`src/rtl/gelato_types.sv`:
```
// Shared GPU SM types.
//   NUM_WARPS       : default warps per SM
//   inst_t          : decoded instruction carried from instruction buffer to operand collector
//   warp_id_t       : warp index sized from NUM_WARPS
//   warpskd_state_e : warp scheduler output-register state
package gelato_types;

  localparam int unsigned NUM_WARPS = 8;
  localparam int unsigned WARP_ID_W = $clog2(NUM_WARPS);

  typedef struct packed {
    logic [7:0] opcode;
    logic [7:0] rd;
    logic [7:0] rs1;
    logic [7:0] rs2;
  } inst_t;

  typedef logic [WARP_ID_W-1:0] warp_id_t;

  typedef enum logic {
    EMPTY,
    HOLD
  } warpskd_state_e;

endpackage

```
`src/rtl/gelato_rr_arbiter.sv`:
```
// Combinational rotating-priority arbiter.
// Grants the first requester at or after ptr, wrapping from N-1 back to 0.
// N must be a power of two so the index arithmetic wraps for free.
// Ports:
//   req       : request vector
//   ptr       : highest-priority index
//   gnt       : one-hot grant (zero when no request)
//   gnt_id    : binary index of the grant
//   gnt_valid : any request present
module gelato_rr_arbiter #(
  parameter int unsigned N = 8
) (
  input  logic [N-1:0]         req,
  input  logic [$clog2(N)-1:0] ptr,
  output logic [N-1:0]         gnt,
  output logic [$clog2(N)-1:0] gnt_id,
  output logic                 gnt_valid
);

  localparam int unsigned IdW = $clog2(N);

  logic [IdW-1:0] idx;

  always_comb begin
    gnt_id    = '0;
    gnt_valid = 1'b0;
    idx       = '0;
    // Scan from farthest to nearest offset so the nearest requester wins.
    for (int i = int'(N) - 1; i >= 0; i--) begin
      idx = ptr + IdW'(i);
      if (req[idx]) begin
        gnt_id    = idx;
        gnt_valid = 1'b1;
      end
    end
    gnt = '0;
    for (int j = 0; j < int'(N); j++) begin
      if (gnt_valid && (gnt_id == IdW'(j))) gnt[j] = 1'b1;
    end
  end

endmodule

```
`src/rtl/gelato_warp_scheduler.sv`:
```
// Per-SM warp scheduler. Each cycle picks one eligible warp (active, head valid,
// scoreboard ready), pops its instruction-buffer head and loads the instruction into a
// single-entry output register that hands off to the operand collector.
// Optional macro GELATO_WARPSKD_GREEDY_EN: keep issuing from the last-issued warp while it
// stays eligible, otherwise fall back to round-robin.
// Ports:
//   clk, rst_n        : clock, synchronous active-low reset
//   warp_active/valid/ready : per-warp eligibility terms
//   warp_inst         : per-warp head instruction
//   warp_pop          : one-hot pop of the granted head (combinational)
//   issue_valid/inst/wid, issue_ready : output handshake to the operand collector
//   stall_cnt         : saturating count of cycles held with issue_ready low
module gelato_warp_scheduler
  import gelato_types::*;
#(
  parameter int unsigned NUM_WARPS = 8
) (
  input  logic                         clk,
  input  logic                         rst_n,
  input  logic [NUM_WARPS-1:0]         warp_active,
  input  logic [NUM_WARPS-1:0]         warp_valid,
  input  logic [NUM_WARPS-1:0]         warp_ready,
  input  inst_t [NUM_WARPS-1:0]        warp_inst,
  output logic [NUM_WARPS-1:0]         warp_pop,
  output logic                         issue_valid,
  output inst_t                        issue_inst,
  output logic [$clog2(NUM_WARPS)-1:0] issue_wid,
  input  logic                         issue_ready,
  output logic [31:0]                  stall_cnt
);

  localparam int unsigned WARP_ID_W = $clog2(NUM_WARPS);

  warpskd_state_e       state_q;
  inst_t                inst_q;
  logic [WARP_ID_W-1:0] wid_q;
  logic [WARP_ID_W-1:0] rr_ptr_q;
  logic [31:0]          stall_cnt_q;

  logic [NUM_WARPS-1:0] eligible;
  logic [NUM_WARPS-1:0] arb_gnt;
  logic [WARP_ID_W-1:0] arb_id;
  logic                 arb_valid;
  logic [NUM_WARPS-1:0] grant_oh;
  logic [WARP_ID_W-1:0] grant_id;
  logic                 grant_valid;
  logic                 load;

  assign eligible    = warp_active & warp_valid & warp_ready;
  assign issue_valid = (state_q == HOLD);
  // Output register is free when empty or being drained this cycle.
  assign load        = !issue_valid || issue_ready;

  gelato_rr_arbiter #(
    .N (NUM_WARPS)
  ) u_arb (
    .req       (eligible),
    .ptr       (rr_ptr_q),
    .gnt       (arb_gnt),
    .gnt_id    (arb_id),
    .gnt_valid (arb_valid)
  );

`ifdef GELATO_WARPSKD_GREEDY_EN
  logic [WARP_ID_W-1:0] last_wid_q;

  always_comb begin
    grant_valid = arb_valid;
    grant_id    = arb_id;
    grant_oh    = arb_gnt;
    if (eligible[last_wid_q]) begin
      grant_valid          = 1'b1;
      grant_id             = last_wid_q;
      grant_oh             = '0;
      grant_oh[last_wid_q] = 1'b1;
    end
  end
`else
  assign grant_valid = arb_valid;
  assign grant_id    = arb_id;
  assign grant_oh    = arb_gnt;
`endif

  // Gated by rst_n so nothing is popped while the register is being cleared.
  assign warp_pop = (rst_n && load && grant_valid) ? grant_oh : '0;

  always_ff @(posedge clk) begin
    if (!rst_n) begin
      state_q     <= EMPTY;
      inst_q      <= '0;
      wid_q       <= '0;
      rr_ptr_q    <= '0;
      stall_cnt_q <= '0;
`ifdef GELATO_WARPSKD_GREEDY_EN
      last_wid_q  <= '0;
`endif
    end else begin
      if (issue_valid && !issue_ready && (stall_cnt_q != '1)) begin
        stall_cnt_q <= stall_cnt_q + 32'd1;
      end
      if (load) begin
        if (grant_valid) begin
          state_q    <= HOLD;
          inst_q     <= warp_inst[grant_id];
          wid_q      <= grant_id;
          rr_ptr_q   <= grant_id + WARP_ID_W'(1);
`ifdef GELATO_WARPSKD_GREEDY_EN
          last_wid_q <= grant_id;
`endif
        end else begin
          state_q <= EMPTY;
        end
      end
    end
  end

  assign issue_inst = inst_q;
  assign issue_wid  = wid_q;
  assign stall_cnt  = stall_cnt_q;

endmodule

```
`config.mk`:
```
export PLATFORM = ihp-sg13g2
export DESIGN_NAME = gelato_warp_scheduler
export DESIGN_NICKNAME = d
export VERILOG_FILES = /design/src/rtl/gelato_types.sv /design/src/rtl/gelato_rr_arbiter.sv /design/src/rtl/gelato_warp_scheduler.sv
export SDC_FILE = /design/constraint.sdc
export NUM_CORES = 1
export LEC_CHECK = 0
export ABC_AREA = 1
export ABC_CLOCK_PERIOD_IN_PS = 3270
export BUFFER_PORTS_ARGS = -buffer_cell sg13g2_buf_2
export CORE_ASPECT_RATIO = 0.9
export CORE_MARGIN = 25
export CORE_UTILIZATION = 53
export CTS_CLUSTER_DIAMETER = 150
export DETAILED_ROUTE_END_ITERATION = 8
export GPL_TIMING_DRIVEN = 0
export PLACE_DENSITY = 0.86
export SYNTH_ARGS = -nofsm -noshare
export SYNTH_HDL_FRONTEND = slang
export SYNTH_SLANG_ARGS = --single-unit
```
`constraint.sdc`:
```
create_clock -name clk -period 3.27 [get_ports clk]
set_input_delay 0.4905 -clock clk [delete_from_list [all_inputs] [get_ports clk]]
set_output_delay 0.4905 -clock clk [all_outputs]
set_load 0.01 [all_outputs]
```
==> impl_metrics.json, run 1 <==
{
  "slew_viol_final": 0,
  "max_stage_delay_ns": 0.19,
  "io_buffers": 357,
  "syn_inst": 1041,
  "fmax_mhz": 328.0,
  "crit_arrival_ns": 2.56,
  "drv_fanout": 1,
  "grt-ovfl-total": 0,
  "drt-total-wl_um": 48120,
  "path_class": "register to primary output",
  "rows": 36,
  "drive_above_1_share_pct": 30.31,
  "drt-vias-per-instance": 5.814,
  "hold_viol_final": 0,
  "insertion_delay_ns": 0.29,
  "outcome": "complete, but fails checks",
  "die_h_um": 191.0,
  "worstPathRequired_ns": 2.78,
  "dieArea_sq_um": 39480,
  "grt_setup_unrepaired": "no",
  "path_common_cell": "nand2_1",
  "slowest_stage": "dfrbpq_1",
  "drv_cap": 0,
  "ant_nets": 0,
  "antenna_cells": 0,
  "antenna_found_initial": 0,
  "initial_core_util_pct": 55.16,
  "hpwl_um": 41520,
  "nets": 1840,
  "grt_pass1_wl_um": 67080,
  "cts_tree": "done",
  "cpLargestDelayFamily": "simple AND/OR/NAND/NOR gates",
  "avgSynthCellArea_sq_um": 11.25,
  "slew_headroom_pct": 88.21,
  "first_global_vias": 8626,
  "h-tree-depth": 4,
  "vias": 9093,
  "crit_path_start_kind": "register",
  "cts_buffer_depth": 2,
  "place_area_sq_um": 15910,
  "syn_area_sq_um": 11710,
  "yosys_warnings": 1,
  "setup_violations": 0,
  "design_area_sq_um": 16850,
  "boundaryPins": 359,
  "numClockSinks": 71,
  "skew_ns": 0.004234,
  "drc": 0,
  "dieWidth_um": 206.7,
  "cp_max_fo": 8,
  "wl_per_cell_um": 30.77,
  "dr_wl_metal4_um": 4128,
  "synth_cell_types": 31,
  "period_minus_slack_ns": 3.049,
  "path_clk_slew_ns": 0.03,
  "wl_metal3_um": 22510,
  "dp_worst_setup_slack_ns": 0.003369,
  "cts_buffers": 17,
  "synth_seq_cells": 71,
  "critPathBufInv": 10,
  "hold_buffers": 0,
  "hold_class": "register to register",
  "core-area_sq_um": 21230,
  "ys_seq_area_share_pct": 29.70,
  "nWellTaps": 0,
  "violations": "fanout limit",
  "area_growth_pct": 43.93,
  "synth_ff_type": "dfrbpq_1",
  "setup_tns_ns": 0,
  "cts_root_buf": "buf_8",
  "track_usage_pct": 15.75,
  "wl_metal2_um": 21380,
  "setup_ws_ns": 0.2214,
  "drt-initial-drc-count": 890,
  "tightest_slew_ns": 0.2956,
  "firstDrtPassIters": 5,
  "crit_path_end_kind": "primary output",
  "fin_crit_sh_pct": 93.23,
  "grt_max_degree": 17,
  "gp_congestion": 0.6315
}
-- layout by cell type (no fill, tap or decap), types with 12 or more instances in the layout --
master,n
nand3_1,112
nor2_1,46
buf_1,81
dfrbpq_1,71
nor2_2,12
nor2b_1,87
nand2b_1,14
tiehi,71
inv_1,53
nand2_1,345
buf_2,381
a21oi_1,129
nand2_2,17
buf_16,16
buf_4,25
o21ai_1,49
-- synth_stat cells, drive strengths merged, types with 6 or more instances --
cell type	n	area [sq um]
nand2b	15	141.5
inv	52	297.6
nor3	7	70.76
a21oi	132	1214
buf	68	772.9
nand3	112	1016
o21ai	49	444.5
dfrbpq	71	3478
nand2	362	2678
xnor2	6	87.09
nand4	8	87.09
nor2b	88	802.0
nor2	58	464.5
-- state kept, by name (all words and copies together) (netlist names) --
signal,cells
rr_ptr_q,3
issue_inst,32
issue_wid,3
stall_cnt,32
issue_valid,1
-- metrics by stage --
step / utilization, % / hold WS [ns] / std cells
after floorplan: - / 0.2970 / 1111
after global placement: 72.81 / 0.2810 / 1468
after detailed placement: 74.97 / 0.2975 / 1531
after CTS: 78.85 / 0.3087 / 1558
after global routing: 79.39 / 0.3252 / 1564
final: 79.39 / 0.3088 / 1564
-- routing by layer --
metal / track usage (%) / vias to the layer above / part of all wire (%)
Metal5: 0 / - / 0.20
Metal4: 1.497 / 9 / 8.6
Metal3: 26.51 / 566 / 47
Metal2: 36.09 / 4115 / 44
Metal1: - / 4403 / -
-- tightest hold or removal path, stage by stage (launching register included) --
cell and delay, ns:
dfrbpq_1 0.19, inv_1 0.04, a21oi_1 0.05
-- kinds of logic after synthesis --
| kind of cell | after synthesis | synth area share (%) |
|---|---|---|
| compound gates | 186 | 14.74 |
| flops | 71 | 29.70 |
| other cells | 1 | 0.06198 |
| xor+xnor | 7 | 0.8677 |
| buf+inv | 120 | 9.142 |
| simple gates | 656 | 45.49 |
-- cell type report --
| cell class | instances | area (sq um) |
|---|---|---|
| Multi-Input combinational cell | 849 | 7165 |
| Fill cell | 1035 | 4375 |
| Timing Repair Buffer | 427 | 3823 |
| Sequential cell | 71 | 3478 |
| Buffer | 68 | 772.9 |
| Clock buffer | 17 | 749.3 |
| Tie cell | 71 | 515.3 |
| Inverter | 52 | 301.2 |
| Clock inverter | 9 | 48.99 |
-- final timing paths --
path	start	to	slack, ns	cells past startpoint
worst max register to register	rr_ptr_q[1]	issue_inst[5]	0.41	29
worst min-delay path	stall_cnt[15]	stall_cnt[15]	0.31	2
worst max-delay path	rr_ptr_q[0]	warp_pop[5]	0.22	25
worst min register to register	stall_cnt[15]	stall_cnt[15]	0.31	2
-- repair_timing --
action	in CTS	in global routing
pin swaps	1	7
setup endpoints to repair	8	16
gates resized for setup	7	18
setup buffers	1	6
cloned	0	0
Power of run 1 is not shown: default switching activity piles up to over one toggle a cycle in this logic, so the estimate is an artifact.
==> run 2, diff against run 1 <==
Settings changed: RECOVER_POWER from default to 25.
==> run 2 against run 1 <==
- the run still ends with fanout limit unresolved
- maximum frequency is 0.30% higher
- first-iteration DRC count stayed put
- utilization decreased by 0.31 points
- non-clock buffer count unchanged
- setup slack better by 0.0090 ns
- clock-buffer cell count is the same
- wire length barely moved
- via count grew 0.32%
- sequential share of layout area rose by 0.080 points
==> impl_metrics.json, run 2 (synthesis gave the netlist of run 1 again) <==
{
  "outcome": "complete, but fails checks",
  "violations": "fanout limit",
  "cts_buffer_depth": 2,
  "slowest_stage": "dfrbpq_1",
  "cp_max_fo": 8,
  "numClockSinks": 71,
  "nWellTaps": 0,
  "tightest_slew_ns": 0.3006,
  "skew_ns": 0.004590,
  "crit_start": "rr_ptr_q[0]",
  "antenna_cells": 0,
  "rows": 36,
  "drt-total-wl_um": 48110,
  "drv_cap": 0,
  "cts_tree": "done",
  "fin_crit_sh_pct": 92.95,
  "hold_class": "register to register",
  "reg2reg_slack_ns": 0.41,
  "grt_setup_unrepaired": "no",
  "fmax_mhz": 329.0,
  "drc": 0,
  "grt_pass1_wl_um": 67080,
  "crit_path_end_kind": "primary output",
  "drv_fanout": 1,
  "wl_per_cell_um": 30.76,
  "drt-vias-per-instance": 5.832,
  "grt_max_degree": 17,
  "crit_path_start_kind": "register",
  "setup_violations": 0,
  "die_h_um": 191.0,
  "slew_viol_final": 0,
  "boundaryPins": 359,
  "path_common_cell": "nand2_1",
  "cts_root_buf": "buf_8",
  "dieArea_sq_um": 39480,
  "period_minus_slack_ns": 3.040,
  "vias": 9122,
  "crit_end": "warp_pop[5]",
  "path_class": "register to primary output",
  "insertion_delay_ns": 0.29,
  "worstRegToRegCells": 29,
  "setup_tns_ns": 0,
  "track_usage_pct": 15.75,
  "ant_nets": 0,
  "h-tree-depth": 4,
  "area_growth_pct": 43.37,
  "crit_arrival_ns": 2.55,
  "grt-ovfl-total": 0,
  "first_global_vias": 8626,
  "nets": 1840,
  "hp-start": "stall_cnt[15]",
  "core-area_sq_um": 21230,
  "hpwl_um": 41520,
  "slew_headroom_pct": 88.01,
  "io_buffers": 357,
  "gp_congestion": 0.6315,
  "cts_buffers": 17,
  "fillers": 1056,
  "initial_core_util_pct": 55.16,
  "worstReg2RegEnd": "issue_inst[17]",
  "antenna_found_initial": 0,
  "dieWidth_um": 206.7,
  "path_clk_slew_ns": 0.03,
  "firstDrtPassIters": 7,
  "max_stage_delay_ns": 0.19,
  "drive_above_1_share_pct": 28.01,
  "final_cell_mix": "345 x buf_2, 345 x nand2_1, 129 x a21oi_1",
  "worstPathRequired_ns": 2.78,
  "drt-initial-drc-count": 890,
  "hold_viol_final": 0,
  "worstReg2RegStart": "rr_ptr_q[1]"
}
[run 2: changes by cell type in the layout (fill, tap and decap cells not counted)]
cell / change
buf_2: -36
buf_1: +36
[run 2: timing repair]
| action | in CTS | in global routing |
|---|---|---|
| setup endpoints to repair | 8 | 16 |
| setup buffers | 1 | 6 |
| hold buffers | 0 | 0 |
| pin swaps | 1 | 7 |
| gates resized for setup | 7 | 18 |
[run 2: worst min-delay path by stage]
| stage | to | slack, ns | cells past startpoint |
|---|---|---|---|
| floorplan | stall_cnt[17] | 0.30 | 2 |
| global placement | issue_wid[2] | 0.28 | 2 |
| detailed placement | stall_cnt[15] | 0.30 | 2 |
| CTS | stall_cnt[24] | 0.31 | 2 |
| global route | stall_cnt[24] | 0.33 | 2 |
| finish | stall_cnt[15] | 0.31 | 2 |
[run 2: final cells by class]
| cell class | count | area, sq um | area share [%] |
|---|---|---|---|
| multi-input cells | 849 | 7165 | 42.68 |
| repair buffers | 427 | 3758 | 22.38 |
| flip-flops and latches | 71 | 3478 | 20.72 |
| plain buffers | 68 | 772.9 | 4.604 |
| clock buffers | 17 | 749.3 | 4.463 |
| tie cells | 71 | 515.3 | 3.069 |
| inverters | 52 | 301.2 | 1.794 |
| clock inverters | 9 | 48.99 | 0.2918 |
[run 2: worst max-delay path, delay by kind of cell (launching register included)]
family        cells  cell delay [ns]
buf+inv          10             1.00
simple gates     15             1.08
flops             1             0.19
[run 2: stage by stage]
stage,instance area [sq um],setup slack (ns),hold WS (ns),utilization (%),instances
after floorplan,12220,0.9408,0.2970,-,1111
after global placement,15460,0.4714,0.2810,72.81,1468
after detailed placement,15910,0.003369,0.2975,74.97,1531
after CTS,16740,0.02391,0.3087,78.85,1558
after global routing,16790,0.02461,0.3251,79.09,1564
final,16790,0.2304,0.3065,79.09,1564
[run 2: routing by layer]
| layer | GRT usage (%) | vias up | wire (um) |
|---|---|---|---|
| Metal5 | 0 | - | 239 |
| Metal4 | 1.497 | 22 | 4324 |
| Metal3 | 26.51 | 588 | 22330 |
| Metal2 | 36.09 | 4113 | 21220 |
| Metal1 | - | 4399 | - |
Power of run 2 is left out for the same reason.
==> run 3, diff against run 2 <==
Settings changed: CORE_UTILIZATION 53 to 33, PLACE_DENSITY 0.86 to 0.57.
==> run 3 against run 2 <==
- the run still ends with fanout limit unresolved
- maximum frequency up 0.35%
- design area up 0.11%
- non-clock buffer count up 1
- setup slack improved by 0.011 ns
- utilization fell by 30 points
==> impl_metrics.json, run 3 (synthesis gave the netlist of run 1 again) <==
{
  "outcome": "complete, but fails checks",
  "violations": "fanout limit",
  "rows": 46,
  "seq_area_sq_um": 3478,
  "core-area_sq_um": 34390,
  "drv_cap": 0,
  "nets": 1841,
  "max_stage_delay_ns": 0.19,
  "area_growth_pct": 43.52,
  "initial_core_util_pct": 34.05,
  "hp-start": "stall_cnt[24]",
  "hpwl_um": 45200,
  "cp_max_fo": 8,
  "path_class": "register to primary output",
  "boundaryPins": 359,
  "grt-ovfl-total": 0,
  "setup_violations": 0,
  "ant_nets": 0,
  "period_minus_slack_ns": 3.029,
  "grt_max_degree": 17,
  "multi_input_area_sq_um": 7187,
  "skew_ns": 0.007883,
  "hold_viol_final": 0,
  "tightest_slew_ns": 0.3161,
  "crit_path_start_kind": "register",
  "critPathBufInv": 9,
  "slowest_stage": "dfrbpq_1",
  "cts_buffer_depth": 2,
  "vias": 8582,
  "track_usage_pct": 11.65,
  "drt-initial-drc-count": 531,
  "path_common_cell": "nor2_1",
  "hold_slack_ns": 0.2975,
  "numClockSinks": 71,
  "drv_fanout": 1,
  "h-tree-depth": 4,
  "dieWidth_um": 248.6,
  "first_global_vias": 8736,
  "fmax_mhz": 330.2,
  "dieArea_sq_um": 56850,
  "drt-vias-per-instance": 5.484,
  "crit_start": "rr_ptr_q[1]",
  "worstReg2RegStart": "rr_ptr_q[1]",
  "die_h_um": 228.7,
  "path_clk_slew_ns": 0.03,
  "grt_pass1_wl_um": 70530,
  "antenna_cells": 0,
  "gp_congestion": 0.6270,
  "final_cell_mix": "344 x buf_2, 343 x nand2_1, 129 x a21oi_1",
  "crit_chain": "buf_8 -> buf_2 -> xnor2_1 -> inv_1 -> o21ai_1 -> inv_1 -> a21oi_1 -> nor2_1 -> nor2_1 -> nor2_1 -> o21ai_1 -> nand2_2 -> nand2_1 -> nand2_1 -> nand2_1 -> buf_2 -> buf_4 -> nand2_2 -> buf_4 -> buf_4 -> nor2_1 -> buf_2",
  "final_common_cell": "buf_2",
  "crit_arrival_ns": 2.54,
  "drt-total-wl_um": 51290,
  "cts_tree": "done",
  "fillers": 2270,
  "slew_viol_final": 0,
  "crit_path_end_kind": "primary output",
  "slew_headroom_pct": 87.39,
  "firstDrtPassIters": 4,
  "cpLargestDelayFamily": "buffers and inverters",
  "drive_above_1_share_pct": 28.05,
  "nWellTaps": 0,
  "fin_crit_sh_pct": 92.63,
  "wl_per_cell_um": 32.77,
  "drc": 0,
  "worstPathRequired_ns": 2.78,
  "antenna_found_initial": 0,
  "io_buffers": 357,
  "cts_root_buf": "buf_8",
  "hold_buffers": 0,
  "insertion_delay_ns": 0.30,
  "hold_class": "register to register",
  "cts_buffers": 17
}
-- run 3: final timing paths --
path | cells past startpoint | slack, ns | endpoint
worst min-delay path | 2 | 0.30 | stall_cnt[24]
worst max-delay path | 22 | 0.24 | warp_pop[7]
worst min register to register | 2 | 0.30 | stall_cnt[24]
worst max register to register | 29 | 0.39 | issue_inst[17]
-- run 3: repair_timing --
action                     in CTS  in global routing
pin swaps                       3                  5
gates resized for setup        11                 15
setup buffers                   6                  4
setup endpoints to repair       8                  8
hold endpoints to repair        0                  0
-- run 3: worst min-delay path: cells and delay by family, from the launching register on --
kind,cells,cell delay (ns)
AO/OA/AOI/OAI,1,0.05
flip-flops,1,0.18
buffers and inverters,1,0.03
-- run 3: through the flow --
| step | instance area, sq um | worst slack, ns | std cells | util (%) | setup TNS, ns |
|---|---|---|---|---|---|
| 6_report | 16810 | 0.2411 | 1565 | 48.88 | 0 |
| 3_5_place_dp | 15910 | -0.1106 | 1531 | 46.28 | -0.2099 |
| 4_1_cts | 16790 | 0.01280 | 1563 | 48.81 | 0 |
| 3_3_place_gp | 15460 | 0.4097 | 1468 | 44.95 | 0 |
| 5_1_grt | 16810 | -0.003010 | 1565 | 48.88 | -0.004869 |
| 2_1_floorplan | 12220 | 0.9408 | 1111 | - | 0 |
-- run 3: cell type report --
class                   instances  area share [%]
multi-input cells             849           42.76
repair buffers                430           22.45
flip-flops and latches         71           20.70
plain buffers                  66           4.491
clock buffers                  17           4.459
tie cells                      71           3.066
inverters                      52           1.781
clock inverters                 9          0.2915
-- run 3: per-layer routing --
layer | routed length (um) | track usage, % | vias to the layer above
Metal4 | 1851 | 0.08462 | 0
Metal3 | 25680 | 20.94 | 234
Metal1 | - | - | 4401
Metal5 | 0 | 0 | -
Metal2 | 23750 | 26.04 | 3947
Power of run 3 is left out for the same reason.
